**src/rtl/inst_loader_if.sv**
```systemverilog
// Byte-stream handshake into the instruction loader.
// Transfer happens when byte_vld and byte_rdy are both high on a rising clock edge.
interface inst_loader_if;
  logic       byte_vld;
  logic [7:0] byte_data;
  logic       byte_rdy;

  modport master (output byte_vld, output byte_data, input byte_rdy);
  modport slave  (input byte_vld, input byte_data, output byte_rdy);
endinterface

```
**src/rtl/inst_loader.sv**
```systemverilog
// inst_loader: boot-time byte-stream program loader for the rvseed instruction memory.
// Define INST_LOADER_CSUM_EN to require a trailing XOR checksum byte after each image.
module inst_loader #(
  parameter int unsigned CPU_WIDTH   = 32,
  parameter int unsigned ADDR_WIDTH  = 10,
  parameter int unsigned RELEASE_DLY = 4
) (
  input  logic                  clk,
  input  logic                  rst,
  input  logic                  load_start,
  inst_loader_if.slave          byte_if,
  output logic                  mem_we,
  output logic [ADDR_WIDTH-1:0] mem_addr,
  output logic [CPU_WIDTH-1:0]  mem_wdata,
  output logic                  core_rst_n,
  output logic                  load_busy,
  output logic                  load_done,
  output logic                  load_err,
  output logic [ADDR_WIDTH:0]   word_cnt
);

  localparam int unsigned MaxLen = 32'd1 << ADDR_WIDTH;
  localparam int unsigned DlyW   = $clog2(RELEASE_DLY + 1);
  localparam logic [DlyW-1:0] RelDly = DlyW'(RELEASE_DLY);

  typedef enum logic [2:0] {
    StHdrLo,
    StHdrHi,
    StData,
`ifdef INST_LOADER_CSUM_EN
    StCsum,
`endif
    StRelease,
    StRun,
    StError
  } state_e;

  state_e            state;
  state_e            post_state;
  logic [15:0]       len;
  logic [15:0]       new_len;
  logic [1:0]        byte_idx;
  logic [DlyW-1:0]   rel_cnt;
  logic              busy;
  logic              xfer;
  logic              last_word;
`ifdef INST_LOADER_CSUM_EN
  logic [7:0]        csum;
`endif

  always_comb begin
    busy = 1'b0;
    case (state)
      StHdrLo, StHdrHi, StData: busy = 1'b1;
`ifdef INST_LOADER_CSUM_EN
      StCsum:                   busy = 1'b1;
`endif
      default:                  busy = 1'b0;
    endcase
  end

  // Where the image goes once the header (len 0) or the last data word is in.
  always_comb begin
`ifdef INST_LOADER_CSUM_EN
    post_state = StCsum;
`else
    post_state = StRelease;
`endif
  end

  // load_start blocks acceptance so a byte presented alongside it is never consumed.
  assign byte_if.byte_rdy = busy & ~load_start;
  assign load_busy        = busy;
  assign xfer             = byte_if.byte_vld & byte_if.byte_rdy;
  assign new_len          = {byte_if.byte_data, len[7:0]};
  // word_cnt has already advanced past the previous write by the time a 4th byte lands.
  assign last_word        = (32'(word_cnt) + 32'd1) == 32'(len);

  always_ff @(posedge clk or posedge rst) begin
    if (rst) begin
      state      <= StHdrLo;
      len        <= '0;
      byte_idx   <= '0;
      rel_cnt    <= RelDly;
      mem_we     <= 1'b0;
      mem_addr   <= '0;
      mem_wdata  <= '0;
      core_rst_n <= 1'b0;
      load_done  <= 1'b0;
      load_err   <= 1'b0;
      word_cnt   <= '0;
`ifdef INST_LOADER_CSUM_EN
      csum       <= '0;
`endif
    end else begin
      mem_we <= 1'b0;
      if (mem_we) begin
        mem_addr <= mem_addr + ADDR_WIDTH'(1);
        word_cnt <= word_cnt + (ADDR_WIDTH+1)'(1);
      end
      if (state != StRelease) rel_cnt <= RelDly;
`ifdef INST_LOADER_CSUM_EN
      if (xfer && state != StCsum) csum <= csum ^ byte_if.byte_data;
`endif
      if (load_start) begin
        state      <= StHdrLo;
        mem_we     <= 1'b0;
        byte_idx   <= '0;
        mem_addr   <= '0;
        word_cnt   <= '0;
        core_rst_n <= 1'b0;
        load_done  <= 1'b0;
        load_err   <= 1'b0;
`ifdef INST_LOADER_CSUM_EN
        csum       <= '0;
`endif
      end else begin
        unique case (state)
          StHdrLo: begin
            if (xfer) begin
              len[7:0] <= byte_if.byte_data;
              state    <= StHdrHi;
            end
          end
          StHdrHi: begin
            if (xfer) begin
              len[15:8] <= byte_if.byte_data;
              if (new_len == 16'd0) begin
                state <= post_state;
              end else if (32'(new_len) > MaxLen) begin
                load_err <= 1'b1;
                state    <= StError;
              end else begin
                state    <= StData;
                byte_idx <= '0;
                mem_addr <= '0;
                word_cnt <= '0;
              end
            end
          end
          StData: begin
            if (xfer) begin
              mem_wdata[{byte_idx, 3'b000} +: 8] <= byte_if.byte_data;
              byte_idx <= byte_idx + 2'd1;
              if (byte_idx == 2'd3) begin
                mem_we <= 1'b1;
                if (last_word) state <= post_state;
              end
            end
          end
`ifdef INST_LOADER_CSUM_EN
          StCsum: begin
            if (xfer) begin
              if (byte_if.byte_data == csum) begin
                state <= StRelease;
              end else begin
                load_err <= 1'b1;
                state    <= StError;
              end
            end
          end
`endif
          StRelease: begin
            rel_cnt <= rel_cnt - DlyW'(1);
            if (rel_cnt == DlyW'(1)) begin
              state      <= StRun;
              core_rst_n <= 1'b1;
              load_done  <= 1'b1;
            end
          end
          StRun, StError: begin
          end
          default: state <= StHdrLo;
        endcase
      end
    end
  end

endmodule

```
**src/flat_wrapper.sv**
```systemverilog
// flat-port wrapper written by rule: the top's interface ports become plain ports
module inst_loader_flat 
#(
  parameter int unsigned CPU_WIDTH   = 32,
  parameter int unsigned ADDR_WIDTH  = 10,
  parameter int unsigned RELEASE_DLY = 4
)
  (clk, rst, load_start, mem_we, mem_addr, mem_wdata, core_rst_n, load_busy, load_done, load_err, word_cnt, byte_if_byte_vld, byte_if_byte_data, byte_if_byte_rdy);
  inst_loader_if byte_if_i ();
  input  logic clk;
  input  logic rst;
  input  logic load_start;
  output logic mem_we;
  output logic [ADDR_WIDTH-1:0] mem_addr;
  output logic [CPU_WIDTH-1:0] mem_wdata;
  output logic core_rst_n;
  output logic load_busy;
  output logic load_done;
  output logic load_err;
  output logic [ADDR_WIDTH:0] word_cnt;
  input wire logic [$bits(byte_if_i.byte_vld)-1:0] byte_if_byte_vld;
  input wire logic [$bits(byte_if_i.byte_data)-1:0] byte_if_byte_data;
  output wire logic [$bits(byte_if_i.byte_rdy)-1:0] byte_if_byte_rdy;
  assign byte_if_i.byte_vld = byte_if_byte_vld;
  assign byte_if_i.byte_data = byte_if_byte_data;
  assign byte_if_byte_rdy = byte_if_i.byte_rdy;
  inst_loader #(.CPU_WIDTH(CPU_WIDTH), .ADDR_WIDTH(ADDR_WIDTH), .RELEASE_DLY(RELEASE_DLY)) u_core (.clk(clk), .rst(rst), .load_start(load_start), .byte_if(byte_if_i), .mem_we(mem_we), .mem_addr(mem_addr), .mem_wdata(mem_wdata), .core_rst_n(core_rst_n), .load_busy(load_busy), .load_done(load_done), .load_err(load_err), .word_cnt(word_cnt));
endmodule
```
**config.mk**
```make
export PLATFORM = asap7
export DESIGN_NAME = inst_loader_flat
export DESIGN_NICKNAME = d
export VERILOG_FILES = /design/src/rtl/inst_loader_if.sv /design/src/rtl/inst_loader.sv /design/src/flat_wrapper.sv
export SDC_FILE = /design/constraint.sdc
export NUM_CORES = 1
export LEC_CHECK = 0
export BUFFER_PORTS_ARGS = -buffer_cell BUFx3_ASAP7_75t_R
export CAP_MARGIN = 20
export CORE_AREA = 1 1 13.6 13.8
export CORNER = WC
export DETAILED_ROUTE_END_ITERATION = 6
export DIE_AREA = 0 0 14.6 14.8
export HOLD_SLACK_MARGIN = 12.0
export REMOVE_ABC_BUFFERS = 1
export SLEW_MARGIN = 20
export SYNTH_ARGS = -nofsm -noshare
export SYNTH_HDL_FRONTEND = slang
export SYNTH_SLANG_ARGS = --single-unit
```
**constraint.sdc**
```tcl
# times in ps, capacitances in fF
create_clock -name clk -period 965 [get_ports clk]
set_input_delay 48.25 -clock clk [delete_from_list [all_inputs] [get_ports clk]]
set_output_delay 48.25 -clock clk [all_outputs]
set_load 1 [all_outputs]
```
==> run summary, run 1 <==
The biggest cell delay along the critical path is 138 ps. The flow ran to the end, and the final reports show no timing, DRC or antenna violations. Along the worst path, the maximum fanout reaches 12. Once detailed placement completed, the half-perimeter wirelength came to 876.7 um. Summing all placed instances gives a cell area of 72.48 um^2. Dividing the detail-routed wire length by the instance count gives 1.766 um.

Setup repair after global routing left no endpoint under its margin. Global routing used 17.22% of the available M2 tracks. The worst reg2reg path startpoint was u_core.word_cnt[0]. The worst hold path passes through 3 cells.

The final routed wirelength across all metal layers was 1254 um; the hold buffer count at cts was 15. Global routing consumed, over all layers together, 7.322% of the routing resources. For the initial core utilization, the log shows 39.17%. The antenna violation net count after detailed routing is 0, and the count of port buffers added during placement is 70. Registers are responsible for 42.5% of the overall power. At the pin with the least slew margin, the transition time is 238.0 ps. The path with the worst hold slack has its endpoint at u_core.mem_wdata[28]. At the end of routability-driven placement, the weighted congestion stood at 0.5525. For the worst-skew pair, the clock arrives at the later sink with an insertion delay of 95 ps. After floorplanning, the core was divided into 47 placement rows. Setup total negative slack on the finished layout was measured at 0 ps.

In this run the worst hold path is classified as input pin to flop. The share of total power dissipated in the clock network is 20.8%. Synthesis instantiated 34 different standard cells from the library. Once layout is done, the placed cells without fillers occupy 76.68 um^2. STA classifies the critical path startpoint as a flop. Global routing consumed, on the M3 layer, 13.89% of the routing resources.

Dividing total power by cell area gives a power density of 3140 nW/um^2. The worst clock skew is 7.565 ps. The worst register-to-register path ends at u_core.state[0]. 71 I/O pins were placed. The number of endpoints with negative hold slack in the final report was 0; the power dissipated by switching net loads was 0.08069 mW. The Yosys warning count was 1. The worst-path cell with the longest stage delay was DFFASRHQNx1_ASAP7_75t_R. For the sequential element share of the synthesized area, the log shows 48.70%. Clock tree synthesis selected as its root buffer the cell BUFx4_ASAP7_75t_R. The type of element capturing the critical path was a flop. The H-tree depth is 3, and the internal power consumption is 0.1592 mW. Cells with a size suffix above 1 make up 33.12% of the layout. The number of clock buffers added by TritonCTS is 9. After clock tree synthesis, the clock-pin slew on the worst setup and hold paths is 38 ps.

The critical path is of the flop to flop type. Via count of the first global-routing pass: 4084. The first global-routing pass estimated 1997 um of wire. The number of cells on the worst reg-to-reg path is 7. The number of endpoints failing setup at the final stage is 0, and the sum of internal, switching and leakage power is 0.2408 mW. For the worst setup path, the data required time is 1036 ps. Once routing completed, OpenROAD measured the worst setup slack at 379.4 ps.

Subtracting the final worst setup slack from the clock period gives 585.6 ps. The fmax was 1708 MHz; the length of the first detailed-routing pass in iterations was 4. The clock sink count is 80, and the total of flip-flops plus latches after synthesis is 80. For the count of non-filler cells in the finished layout, the log shows 710. Post-synthesis area per instance: 0.1384 um^2. In the global route stage, M4 resource usage came out at 2.326%.

In this run switching power makes up 33.51% of total power. TritonCTS built the clock tree. The final period utilization is 60.68%, and the utilization after layout is 48.23%.

The worst pin sits at a relative slew slack of 25.63%. The startpoint identified for the worst hold timing path is byte_if_byte_data[4]. Across all register-to-register paths, the minimum setup slack is 379 ps. The repair_antennas step left the layout with diodes totalling 0. For the worst hold margin, the log shows 17.80 ps.

Per report_power, the combinational group accounts for 36.7% of the total. The tool flagged a number of max-cap violations equal to 0. The number of max-slew violations in the final report came out at 0. In the synthesized netlist, the number of instances is 450. For this run, design rule violations remaining after detail routing come to 0. The floorplan core area was 159.0 um^2; the total leakage power was 860.3 nW. Including well taps, the total number of placed cells is 668. The logs give 2 for the maximum count of clock buffers along a single path and 0 for the post-CTS setup-driven buffer insertion count.

The final layout contains 623 nets. The number of gates resized after CTS was 0. The tools report the data arrival time of the critical path as 656 ps. The worst vdd rail ir drop was 0.8530 mV; the worst slack at placement was 386.5 ps. The critical path goes through OR4x2 > OR3x1 > OA21x2 > OR4x1 > NAND2x1 > AND5x1 > OR3x2. The floorplan step defined a die boundary enclosing 216.1 um^2. In the routed layout, each cell is associated on average with a via count of 6.099.

After synthesis the cells add up to 62.27 um^2. In this run the horizontal extent of the chip is 14.60 um. Maximum number of pins on one net before global-route repair: 50. M2 is the most crowded layer. The die is 14.80 um tall. The area growth from synthesis to layout is 23.13%.

After global routing the overflow that remains totals 0. Count of vias placed by the detailed router: 4330. The detailed router finished its first iteration with 115 violations.
-- power groups by stage --
stage | combinational, mW | sequential, mW | clock (mW)
floorplan | 0.0662 | 0.101 | 0
global placement | 0.0856 | 0.104 | 0
detailed placement | 0.0864 | 0.104 | 0
CTS | 0.0878 | 0.102 | 0.0511
global route | 0.0933 | 0.104 | 0.0532
finish | 0.0884 | 0.102 | 0.0501
-- layout by cell type, fill, tap and decap left out, types with 2 or more instances in the layout --
master,Yosys,final
INVx1_ASAP7_75t_R,72,71
TIEHIx1_ASAP7_75t_R,1,80
OR3x1_ASAP7_75t_R,24,24
XNOR2x2_ASAP7_75t_R,9,9
AND2x2_ASAP7_75t_R,12,12
AO21x1_ASAP7_75t_R,27,27
OR4x1_ASAP7_75t_R,2,2
OA21x2_ASAP7_75t_R,37,37
INVx3_ASAP7_75t_R,1,2
OR2x4_ASAP7_75t_R,2,2
AND4x1_ASAP7_75t_R,5,5
OR4x2_ASAP7_75t_R,2,2
BUFx3_ASAP7_75t_R,1,70
OAI21x1_ASAP7_75t_R,9,9
BUFx2_ASAP7_75t_R,20,25
NOR2x1_ASAP7_75t_R,21,21
INVx4_ASAP7_75t_R,0,2
BUFx10_ASAP7_75t_R,0,2
NAND2x1_ASAP7_75t_R,58,58
AOI21x1_ASAP7_75t_R,4,4
AND3x1_ASAP7_75t_R,24,24
OA211x2_ASAP7_75t_R,5,5
OR2x2_ASAP7_75t_R,12,12
OR5x1_ASAP7_75t_R,2,2
BUFx4_ASAP7_75t_R,0,9
DFFASRHQNx1_ASAP7_75t_R,80,80
XOR2x2_ASAP7_75t_R,6,6
AND5x1_ASAP7_75t_R,2,2
-- synth_stat cells --
cell | number | area (um^2)
DFFASRHQNx1_ASAP7_75t_R | 80 | 30.33
INVx1_ASAP7_75t_R | 72 | 3.149
NAND2x1_ASAP7_75t_R | 58 | 5.074
OA21x2_ASAP7_75t_R | 37 | 3.776
AO21x1_ASAP7_75t_R | 27 | 2.362
AND3x1_ASAP7_75t_R | 24 | 2.100
OR3x1_ASAP7_75t_R | 24 | 2.100
NOR2x1_ASAP7_75t_R | 21 | 1.837
BUFx2_ASAP7_75t_R | 20 | 1.458
AND2x2_ASAP7_75t_R | 12 | 1.050
OR2x2_ASAP7_75t_R | 12 | 1.050
OAI21x1_ASAP7_75t_R | 9 | 1.050
XNOR2x2_ASAP7_75t_R | 9 | 1.443
XOR2x2_ASAP7_75t_R | 6 | 0.9623
AND4x1_ASAP7_75t_R | 5 | 0.5103
OA211x2_ASAP7_75t_R | 5 | 0.5832
AOI21x1_ASAP7_75t_R | 4 | 0.4666
BUFx6f_ASAP7_75t_R | 3 | 0.4374
AND5x1_ASAP7_75t_R | 2 | 0.2333
BUFx4f_ASAP7_75t_R | 2 | 0.2333
OR2x4_ASAP7_75t_R | 2 | 0.2333
OR4x1_ASAP7_75t_R | 2 | 0.2041
OR4x2_ASAP7_75t_R | 2 | 0.2333
OR5x1_ASAP7_75t_R | 2 | 0.2333
AO31x2_ASAP7_75t_R | 1 | 0.2333
AO32x1_ASAP7_75t_R | 1 | 0.1166
AOI211x1_ASAP7_75t_R | 1 | 0.1750
BUFx3_ASAP7_75t_R | 1 | 0.08748
INVx2_ASAP7_75t_R | 1 | 0.05832
INVx3_ASAP7_75t_R | 1 | 0.07290
MAJx2_ASAP7_75t_R | 1 | 0.1312
OAI22x1_ASAP7_75t_R | 1 | 0.1458
OR3x2_ASAP7_75t_R | 1 | 0.1021
TIEHIx1_ASAP7_75t_R | 1 | 0.04374
-- flip-flops by register name, indices dropped and copies added (netlist names) --
| register | flops |
|---|---|
| u_core.mem_wdata | 32 |
| u_core.len | 16 |
| u_core.word_cnt | 11 |
| u_core.mem_addr | 10 |
| u_core.rel_cnt | 3 |
| u_core.state | 3 |
| u_core.byte_idx | 2 |
| u_core.core_rst_n | 1 |
| u_core.load_err | 1 |
| u_core.mem_we | 1 |
-- worst max-delay path, delay by kind of cell (launching register included) --
family,cells,cell delay (ps)
and+or+nand+nor,6,379
AOI/OAI and AO/OA,1,43
DFF,1,138
-- cell families after synthesis --
family	count (synthesis)	share of synthesized area (%)
AO/OA/AOI/OAI	86	14.31
flip-flops	80	48.70
AND/OR/NAND/NOR	167	24.02
buffers and inverters	100	8.827
XOR/XNOR	15	3.863
adder cells (fa/ha/maj)	1	0.2107
other	1	0.07024
-- metal layers --
| metal | vias up | wire (um) |
|---|---|---|
| M1 | 1670 | - |
| M2 | 2418 | 529 |
| M3 | 205 | 588 |
| M4 | 37 | 98 |
| M5 | 0 | 37 |
| M6 | 0 | 0 |
| M7 | - | 0 |
-- final cells by class --
class	instances	area [um^2]
Clock buffer	13	1.473
Timing Repair Buffer	97	8.646
Fill cell	845	82.30
Tap cell	94	2.741
Inverter	74	3.310
Clock inverter	3	0.2770
Sequential cell	80	30.33
Multi-Input combinational cell	269	26.40
Tie cell	80	3.499
-- worst max path at each step --
stage	start	endpoint
after CTS	u_core.word_cnt[0]	u_core.state[0]
after detailed placement	u_core.word_cnt[0]	u_core.state[0]
after global placement	u_core.word_cnt[0]	u_core.state[0]
after global routing	u_core.word_cnt[0]	u_core.state[0]
final	u_core.word_cnt[0]	u_core.state[0]
after floorplan	u_core.word_cnt[0]	u_core.state[0]
No activity file was read; power rests on OpenSTA's default activity.
==> run 2: changes to the inputs <==
Clock period 965 ps to 570 ps, I/O delays scaled along.
==> run 2 against run 1 <==
Compared with the run above: wire length is 1.4% higher; sequential power is 68% higher; combinational power is 72% higher; via count is 1.6% higher; final area is 1.4% higher; count of clock-buffer cells in the layout is 1 lower; largest power group unchanged.
==> run summary, run 2 (synthesis gave the netlist of run 1 again) <==
The utilization after layout was 48.91% (+0.68 points); the via density per instance was 6.062 (-0.60%). The number of flip-flops in the largest register is 32 (unchanged), and the clock-pin slew on the worst setup and hold paths is 38 ps (about the same). STA classifies the critical path endpoint as a flop. The wire length of the first global-routing pass came out at 2047 um (+2.5%). After global routing, the most crowded layer is M2. The run gives 880.2 nW (+2.3%) as the total leakage power.

The number of endpoints with negative hold slack in the final report is 0 (unchanged), and the count of inserted antenna diode cells is 0 (unchanged). The run gives 42.3% (-0.2 points) as the share of power burned in registers. The antenna violation net count after detailed routing is 0 (unchanged). The x dimension of the die is 14.60 um (unchanged), and the post-CTS setup-driven buffer insertion count is 0 (unchanged). The number of stages on the worst hold path works out to 4 (+1).

The fraction of M2 tracks used by global routing was 17.33% (+0.11 points). The logs give 1272 um (+1.4%) for the final routed wirelength across all metal layers and 0.5453 (-1.3%) for the final estimated routing congestion in global placement. The max-cap check violation count was 0 (unchanged). The vertical extent of the die is 14.80 um (unchanged). The remaining global-route overflow came out at 0 (unchanged). The length of the first detailed-routing pass in iterations came out at 3 (-1).

The run gives 640 (+2.7%) as the final net count. The tools report the startpoint of the most critical hold path as byte_if_byte_data[1]. The clock network power share is 20.2% (-0.6 points), and the ratio of cells with drive above 1 in the final layout is 34.81% (+1.7 points).

The clock sink count was 80 (unchanged). The minimum clock period came out at 512.7 ps (-72.93 ps). For this design, the slowest cell found on the critical path is DFFASRHQNx1_ASAP7_75t_R.

The share of total power consumed by net switching works out to 33.49% (about the same). The initial core utilization was 39.17% (unchanged); the row count was 47 (unchanged). The largest fanout on the critical path works out to 8 (-4).

The total CTS buffers was 9 (unchanged). The endpoint identified for the worst register-to-register timing path is u_core.state[0]. By startpoint and endpoint, the worst setup path is classified as flop to flop.

The maximum count of clock buffers along a single path was 2 (unchanged); the internal power consumption was 0.2685 mW (+69%). The count of port buffers added during placement came out at 70 (unchanged). The tools report the clock latency reported for the late side of the worst-skew pair as 94 ps (about the same). The number of max-slew violations in the final report was 0 (unchanged); the worst reg-to-reg setup slack was 57 ps (-322 ps). The post-route setup TNS is 0 ps (unchanged). The required arrival time at the worst endpoint is 635 ps (-401 ps).

Traced cell by cell, the critical path runs through OR4x2 > OR3x1 > OA21x2 > OR4x1 > NAND2x1 > AND5x1 > OR3x2. The tools report the total half-perimeter wirelength after legalization and detailed placement as 907.5 um (+3.5%). TritonCTS built the clock tree.

The violation count after the first detailed-routing iteration came out at 128 (+11%). The worst hold path terminates at u_core.len[1]. The run gives 726 (+2.3%) as the count of non-filler cells in the finished layout.

The tools report the power dissipated by switching net loads as 0.1356 mW (+68%). The M4 track demand over resource was 2.787% (+0.46 points). For the sum of internal, switching and leakage power, the log shows 0.4050 mW (+68%).

The total of cells resized after clock tree synthesis is 0 (unchanged), and the number of endpoints failing setup at the final stage is 0 (unchanged). Total instance count after detailed placement: 683 (+2.2%). The worst register-to-register path begins at u_core.word_cnt[5]. The library cells used most frequently in the layout, excluding fill and tap cells, are 80 x DFFASRHQNx1_ASAP7_75t_R, 80 x TIEHIx1_ASAP7_75t_R, 71 x INVx1_ASAP7_75t_R. The tools report the kind of start point of the critical path as a flop. The logs give 578 ps (-79 ps) for the data arrival time of the critical path and 23.40 ps (+5.600 ps) for the worst hold margin. The per-cell routed wire length works out to 1.752 um (-0.80%).

The M3 global-route usage was 14.61% (+0.72 points). The count of pins on the block boundary is 71 (unchanged). In this run the worst hold path is classified as input pin to flop. The final period utilization came out at 89.94% (+29 points). The clock tree root buffer cell was BUFx4_ASAP7_75t_R. In this run the worst setup path begins at u_core.word_cnt[5].

The run finished with clean final reports. The floorplan core area came out at 159.0 um^2 (unchanged). Worst vdd rail ir drop: 1.459 mV (+71%). The post-synthesis to final-layout area growth was 24.87%.

The cell family contributing the most delay on the critical path is simple AND/OR/NAND/NOR gates. The power density over cell area was 5209 nW/um^2 (+66%). The tools report the standard cell area after detailed placement as 73.66 um^2 (+1.6%). The register with the highest flop count was u_core.mem_wdata. In the final layout, the registers with the most flip-flops are u_core.mem_wdata: 32 flops, u_core.len: 16 flops, u_core.word_cnt: 11 flops.

The logic depth of the worst register-to-register path was 7 (unchanged); the die footprint was 216.1 um^2 (unchanged). The fmax was 1951 MHz (+14%). The hold buffer count at cts was 22 (+7). The worst setup margin is 57.32 ps (-322.1 ps).

Setup repair after global routing left no endpoint under its margin. The logs give 0 (unchanged) for the residual DRC count and 6.920 ps (-0.6449 ps) for the worst clock skew. The part of the total power dissipated in combinational logic was 37.5% (+0.8 points). The run gives 861 (+1.9%) as the filler cell count in the final layout.

The measured slew at the worst slew-check pin works out to 228.1 ps (-9.883 ps). The biggest cell delay along the critical path was 99 ps (-39 ps). The worst slack at placement came out at 65.05 ps (-321.4 ps). The run gives 53 (+6.0%) as the maximum number of pins on one net before global-route repair. The logs give 28.72% (+3.1 points) for the worst relative slew slack and 3 (unchanged) for the H-tree depth. The worst path buffer plus inverter count is 0 (unchanged), and the aggregate global-route resource usage is 7.510% (+0.19 points).

The run gives 4209 (+3.1%) as the via count of the first global-routing pass. The design area came out at 77.76 um^2 (+1.4%). The tools report the count of vias placed by the detailed router as 4401 (+1.6%).
run 2: worst max-delay path by stage:
stage,cells past startpoint,to
final,7,u_core.state[0]
after global routing,7,u_core.state[0]
after CTS,7,u_core.state[0]
after detailed placement,7,u_core.state[0]
after global placement,7,u_core.state[0]
after floorplan,7,u_core.state[0]
run 2: worst min-delay path, delay by kind of cell:
family / cells / cell delay [ps]
buf+inv: 3 / 82
compound gates: 1 / 36
run 2: area by class of cell:
| cell class | count | area, um^2 | share of cell area [%] |
|---|---|---|---|
| Multi-Input combinational cell | 269 | 26.40 | 33.96 |
| Clock inverter | 3 | 0.3062 | 0.3938 |
| Tap cell | 94 | 2.741 | 3.525 |
| Sequential cell | 80 | 30.33 | 39.00 |
| Tie cell | 80 | 3.499 | 4.500 |
| Inverter | 74 | 3.310 | 4.257 |
| Clock buffer | 12 | 1.371 | 1.763 |
| Timing Repair Buffer | 114 | 9.798 | 12.60 |
run 2: routing by layer:
metal,up-vias,part of all wire (%),wire [um]
M7,-,0,0
M6,0,0,0
M5,0,2.3,29
M4,34,8.0,102
M3,203,48,615
M2,2461,41,524
M1,1703,-,-
run 2: power groups by stage:
stage	combinational, mW	clock (mW)	sequential (mW)
2_1_floorplan	0.112	0	0.171
3_3_place_gp	0.147	0	0.174
3_5_place_dp	0.149	0	0.174
4_1_cts	0.152	0.0836	0.171
5_1_grt	0.161	0.0876	0.173
6_report	0.152	0.0819	0.171
==> run 3: changes to the inputs <==
Settings changed: CORE_AREA 1 1 13.6 13.8 to 1 1 16.1 11.8, CTS_BUF_LIST set to BUFx4_ASAP7_75t_R, DIE_AREA 0 0 14.6 14.8 to 0 0 17.1 12.8.
==> run 3 against run 2 <==
Compared with the run above: power decreased by 2.4%; highest routed layer unchanged; sequential share of layout area increased by 0.72 points; final cell count decreased by 2.8%; non-clock buffer count decreased by 5; flip-flop and latch count unchanged; combinational power about the same; final area decreased by 1.8%.
==> run summary, run 3 (synthesis gave the netlist of run 1 again) <==
For the clock sink count, the log shows 80 (unchanged). The tools report the final net count as 635 (-0.78%). Per-cell routed wire length: 1.790 um (+2.2%). The tools report the total of cells resized after clock tree synthesis as 0 (unchanged). The share of power burned in registers came out at 43.3% (+1.0 points). The tools report the final estimated routing congestion in global placement as 0.5655 (+3.7%). The number of endpoints failing setup at the final stage is 0 (unchanged), and the number of flip-flops in the largest register is 32 (unchanged).

The minimum clock period is 508.9 ps (-3.795 ps), and the worst vdd rail ir drop is 1.999 mV (+37%). The antenna violation net count after detailed routing came out at 0 (unchanged). The tools report the maximum count of clock buffers along a single path as 2 (unchanged). For the row count, the log shows 39 (-17%). The tools report the internal power consumption as 0.2588 mW (-3.6%). The run gives 0 (unchanged) as the max-cap check violation count. The total half-perimeter wirelength after legalization and detailed placement is 901.9 um (-0.62%). The tools report the power dissipated by switching net loads as 0.1355 mW (-0.11%). The measured slew at the worst slew-check pin works out to 236.4 ps (+8.345 ps). The aggregate global-route resource usage was 7.123% (-0.39 points).

Count of inserted antenna diode cells: 0 (unchanged). The flow ran to the end, and the final reports show no timing, DRC or antenna violations. The clock tree root buffer cell was BUFx4_ASAP7_75t_R.

The via density per instance works out to 6.409 (+5.7%). For the data arrival time of the critical path, the log shows 574 ps (-4 ps). The tools report the H-tree depth as 3 (unchanged). The number of endpoints with negative hold slack in the final report came out at 0 (unchanged). The biggest cell delay along the critical path came out at 97 ps (about the same). The die footprint was 218.9 um^2 (+1.3%). The largest fanout on the critical path was 8 (unchanged).

TritonCTS built the clock tree. The logs give 95 ps (about the same) for the clock latency reported for the late side of the worst-skew pair and 26.11% (-2.6 points) for the worst relative slew slack. The register with the highest flop count is u_core.mem_wdata. The power density over cell area is 5176 nW/um^2 (-0.63%).

In this run the worst hold path is classified as input pin to flop. In the final layout, the registers with the most flip-flops are u_core.mem_wdata: 32 flops, u_core.len: 16 flops, u_core.word_cnt: 11 flops. The residual DRC count is 0 (unchanged). Number of max-slew violations in the final report: 0 (unchanged). The clock network power share came out at 18.4% (-1.8 points). The run gives 9 (unchanged) as the total CTS buffers.

The count of non-filler cells in the finished layout is 706 (-2.8%), and the clock-pin slew on the worst setup and hold paths is 36 ps (-2 ps). The count of port buffers added during placement works out to 70 (unchanged). The x dimension of the die was 17.10 um (+17%). The total instance count after detailed placement was 667 (-2.3%); the wire length of the first global-routing pass was 2012 um (-1.7%).

The fmax came out at 1965 MHz (+0.75%). The kind of start point of the critical path was a flop. The maximum number of pins on one net before global-route repair was 46 (-13%); the violation count after the first detailed-routing iteration was 110 (-14%).

For the via count of the first global-routing pass, the log shows 4004 (-4.9%). The remaining global-route overflow came out at 0 (unchanged). The run gives 6.756 ps (-0.1645 ps) as the worst clock skew.

The floorplan core area is 158.6 um^2 (-0.21%). The share of total power consumed by net switching was 34.29% (+0.80 points). The final routed wirelength across all metal layers came out at 1264 um (-0.63%). The ratio of cells with drive above 1 in the final layout was 34.39% (-0.42 points). The tools report the count of pins on the block boundary as 71 (unchanged).

The post-synthesis to final-layout area growth works out to 22.59%. On the critical path, the stage with the largest delay is an instance of DFFASRHQNx1_ASAP7_75t_R. The part of the total power dissipated in combinational logic came out at 38.3% (+0.8 points).

The critical path is of the flop to flop type. The required arrival time at the worst endpoint was 635 ps (about the same). The type of element capturing the critical path is a flop. The final period utilization works out to 89.28% (-0.67 points). The vertical extent of the die was 12.80 um (-14%). The tools report the length of the first detailed-routing pass in iterations as 3 (unchanged).

The top cell types in the final layout, fill and taps aside, are 80 x DFFASRHQNx1_ASAP7_75t_R, 80 x TIEHIx1_ASAP7_75t_R, 71 x INVx1_ASAP7_75t_R. The count of vias placed by the detailed router was 4525 (+2.8%); the post-route setup TNS was 0 ps (unchanged). Setup repair after global routing left no endpoint under its margin.

Traced cell by cell, the critical path runs through OR4x2 > OR3x1 > OA21x2 > OR4x1 > NAND2x1 > AND5x1 > OR3x2. The sum of internal, switching and leakage power came out at 0.3952 mW (-2.4%). The total leakage power is 861.3 nW (-2.1%). The run gives 0 (unchanged) as the post-CTS setup-driven buffer insertion count. The initial core utilization is 39.25% (+0.083 points).
run 3: path summary, 6_finish.rpt:
kind                                      start                   end  slack (ps)  cells past startpoint
min                        byte_if_byte_data[0]         u_core.len[0]          21                      4
max reg2reg                  u_core.word_cnt[4]       u_core.state[0]          61                      7
min in group asynchronous                   rst  u_core.mem_wdata[10]          21                      4
max in group asynchronous                   rst    u_core.mem_addr[6]         369                      5
min reg2reg                u_core.mem_wdata[10]  u_core.mem_wdata[10]         102                      2
max                          u_core.word_cnt[4]       u_core.state[0]          61                      7
run 3: repair_timing:
action                                 CTS  global route
endpoints found under the hold margin   76             0
setup endpoints to repair                0             0
hold buffers                            23             0
run 3: stage by stage:
step	hold slack [ps]	instance area, um^2	util (%)	worst slack (ps)
final	20.64	76.34	48.12	61.12
after global routing	13.08	76.34	48.12	51.74
after CTS	16.61	76.34	48.12	62.44
after detailed placement	64.70	73.22	46.15	71.31
after global placement	64.38	73.22	46.15	77.72
after floorplan	21.13	63.51	-	17.64
run 3: critical path, delay by kind of cell, from the launching register on:
| family | cells | cell delay [ps] |
|---|---|---|
| AO/OA/AOI/OAI | 1 | 44 |
| AND/OR/NAND/NOR | 6 | 337 |
| flip-flops | 1 | 97 |
run 3: cell type report:
cell class | instances | area [um^2]
Clock buffer | 10 | 1.021
Clock inverter | 6 | 0.4228
Fill cell | 881 | 82.30
Inverter | 74 | 3.310
Multi-Input combinational cell | 269 | 26.40
Sequential cell | 80 | 30.33
Tap cell | 78 | 2.274
Tie cell | 80 | 3.499
Timing Repair Buffer | 109 | 9.083
run 3: routing by layer:
| metal | track usage (%) | wire, um | vias to the layer above |
|---|---|---|---|
| M1 | - | - | 1694 |
| M2 | 18.05 | 541 | 2513 |
| M3 | 12.57 | 568 | 265 |
| M4 | 2.551 | 119 | 53 |
| M5 | 2.050 | 33 | 0 |
| M6 | 0 | 0 | 0 |
| M7 | 0 | 0 | - |
run 3: power groups by stage:
stage / Sequential (mW) / Combinational, mW / Clock [mW]
floorplan: 0.171 / 0.112 / 0
global placement: 0.174 / 0.148 / 0
detailed placement: 0.174 / 0.149 / 0
CTS: 0.171 / 0.152 / 0.0745
global route: 0.173 / 0.160 / 0.0792
finish: 0.171 / 0.152 / 0.0726
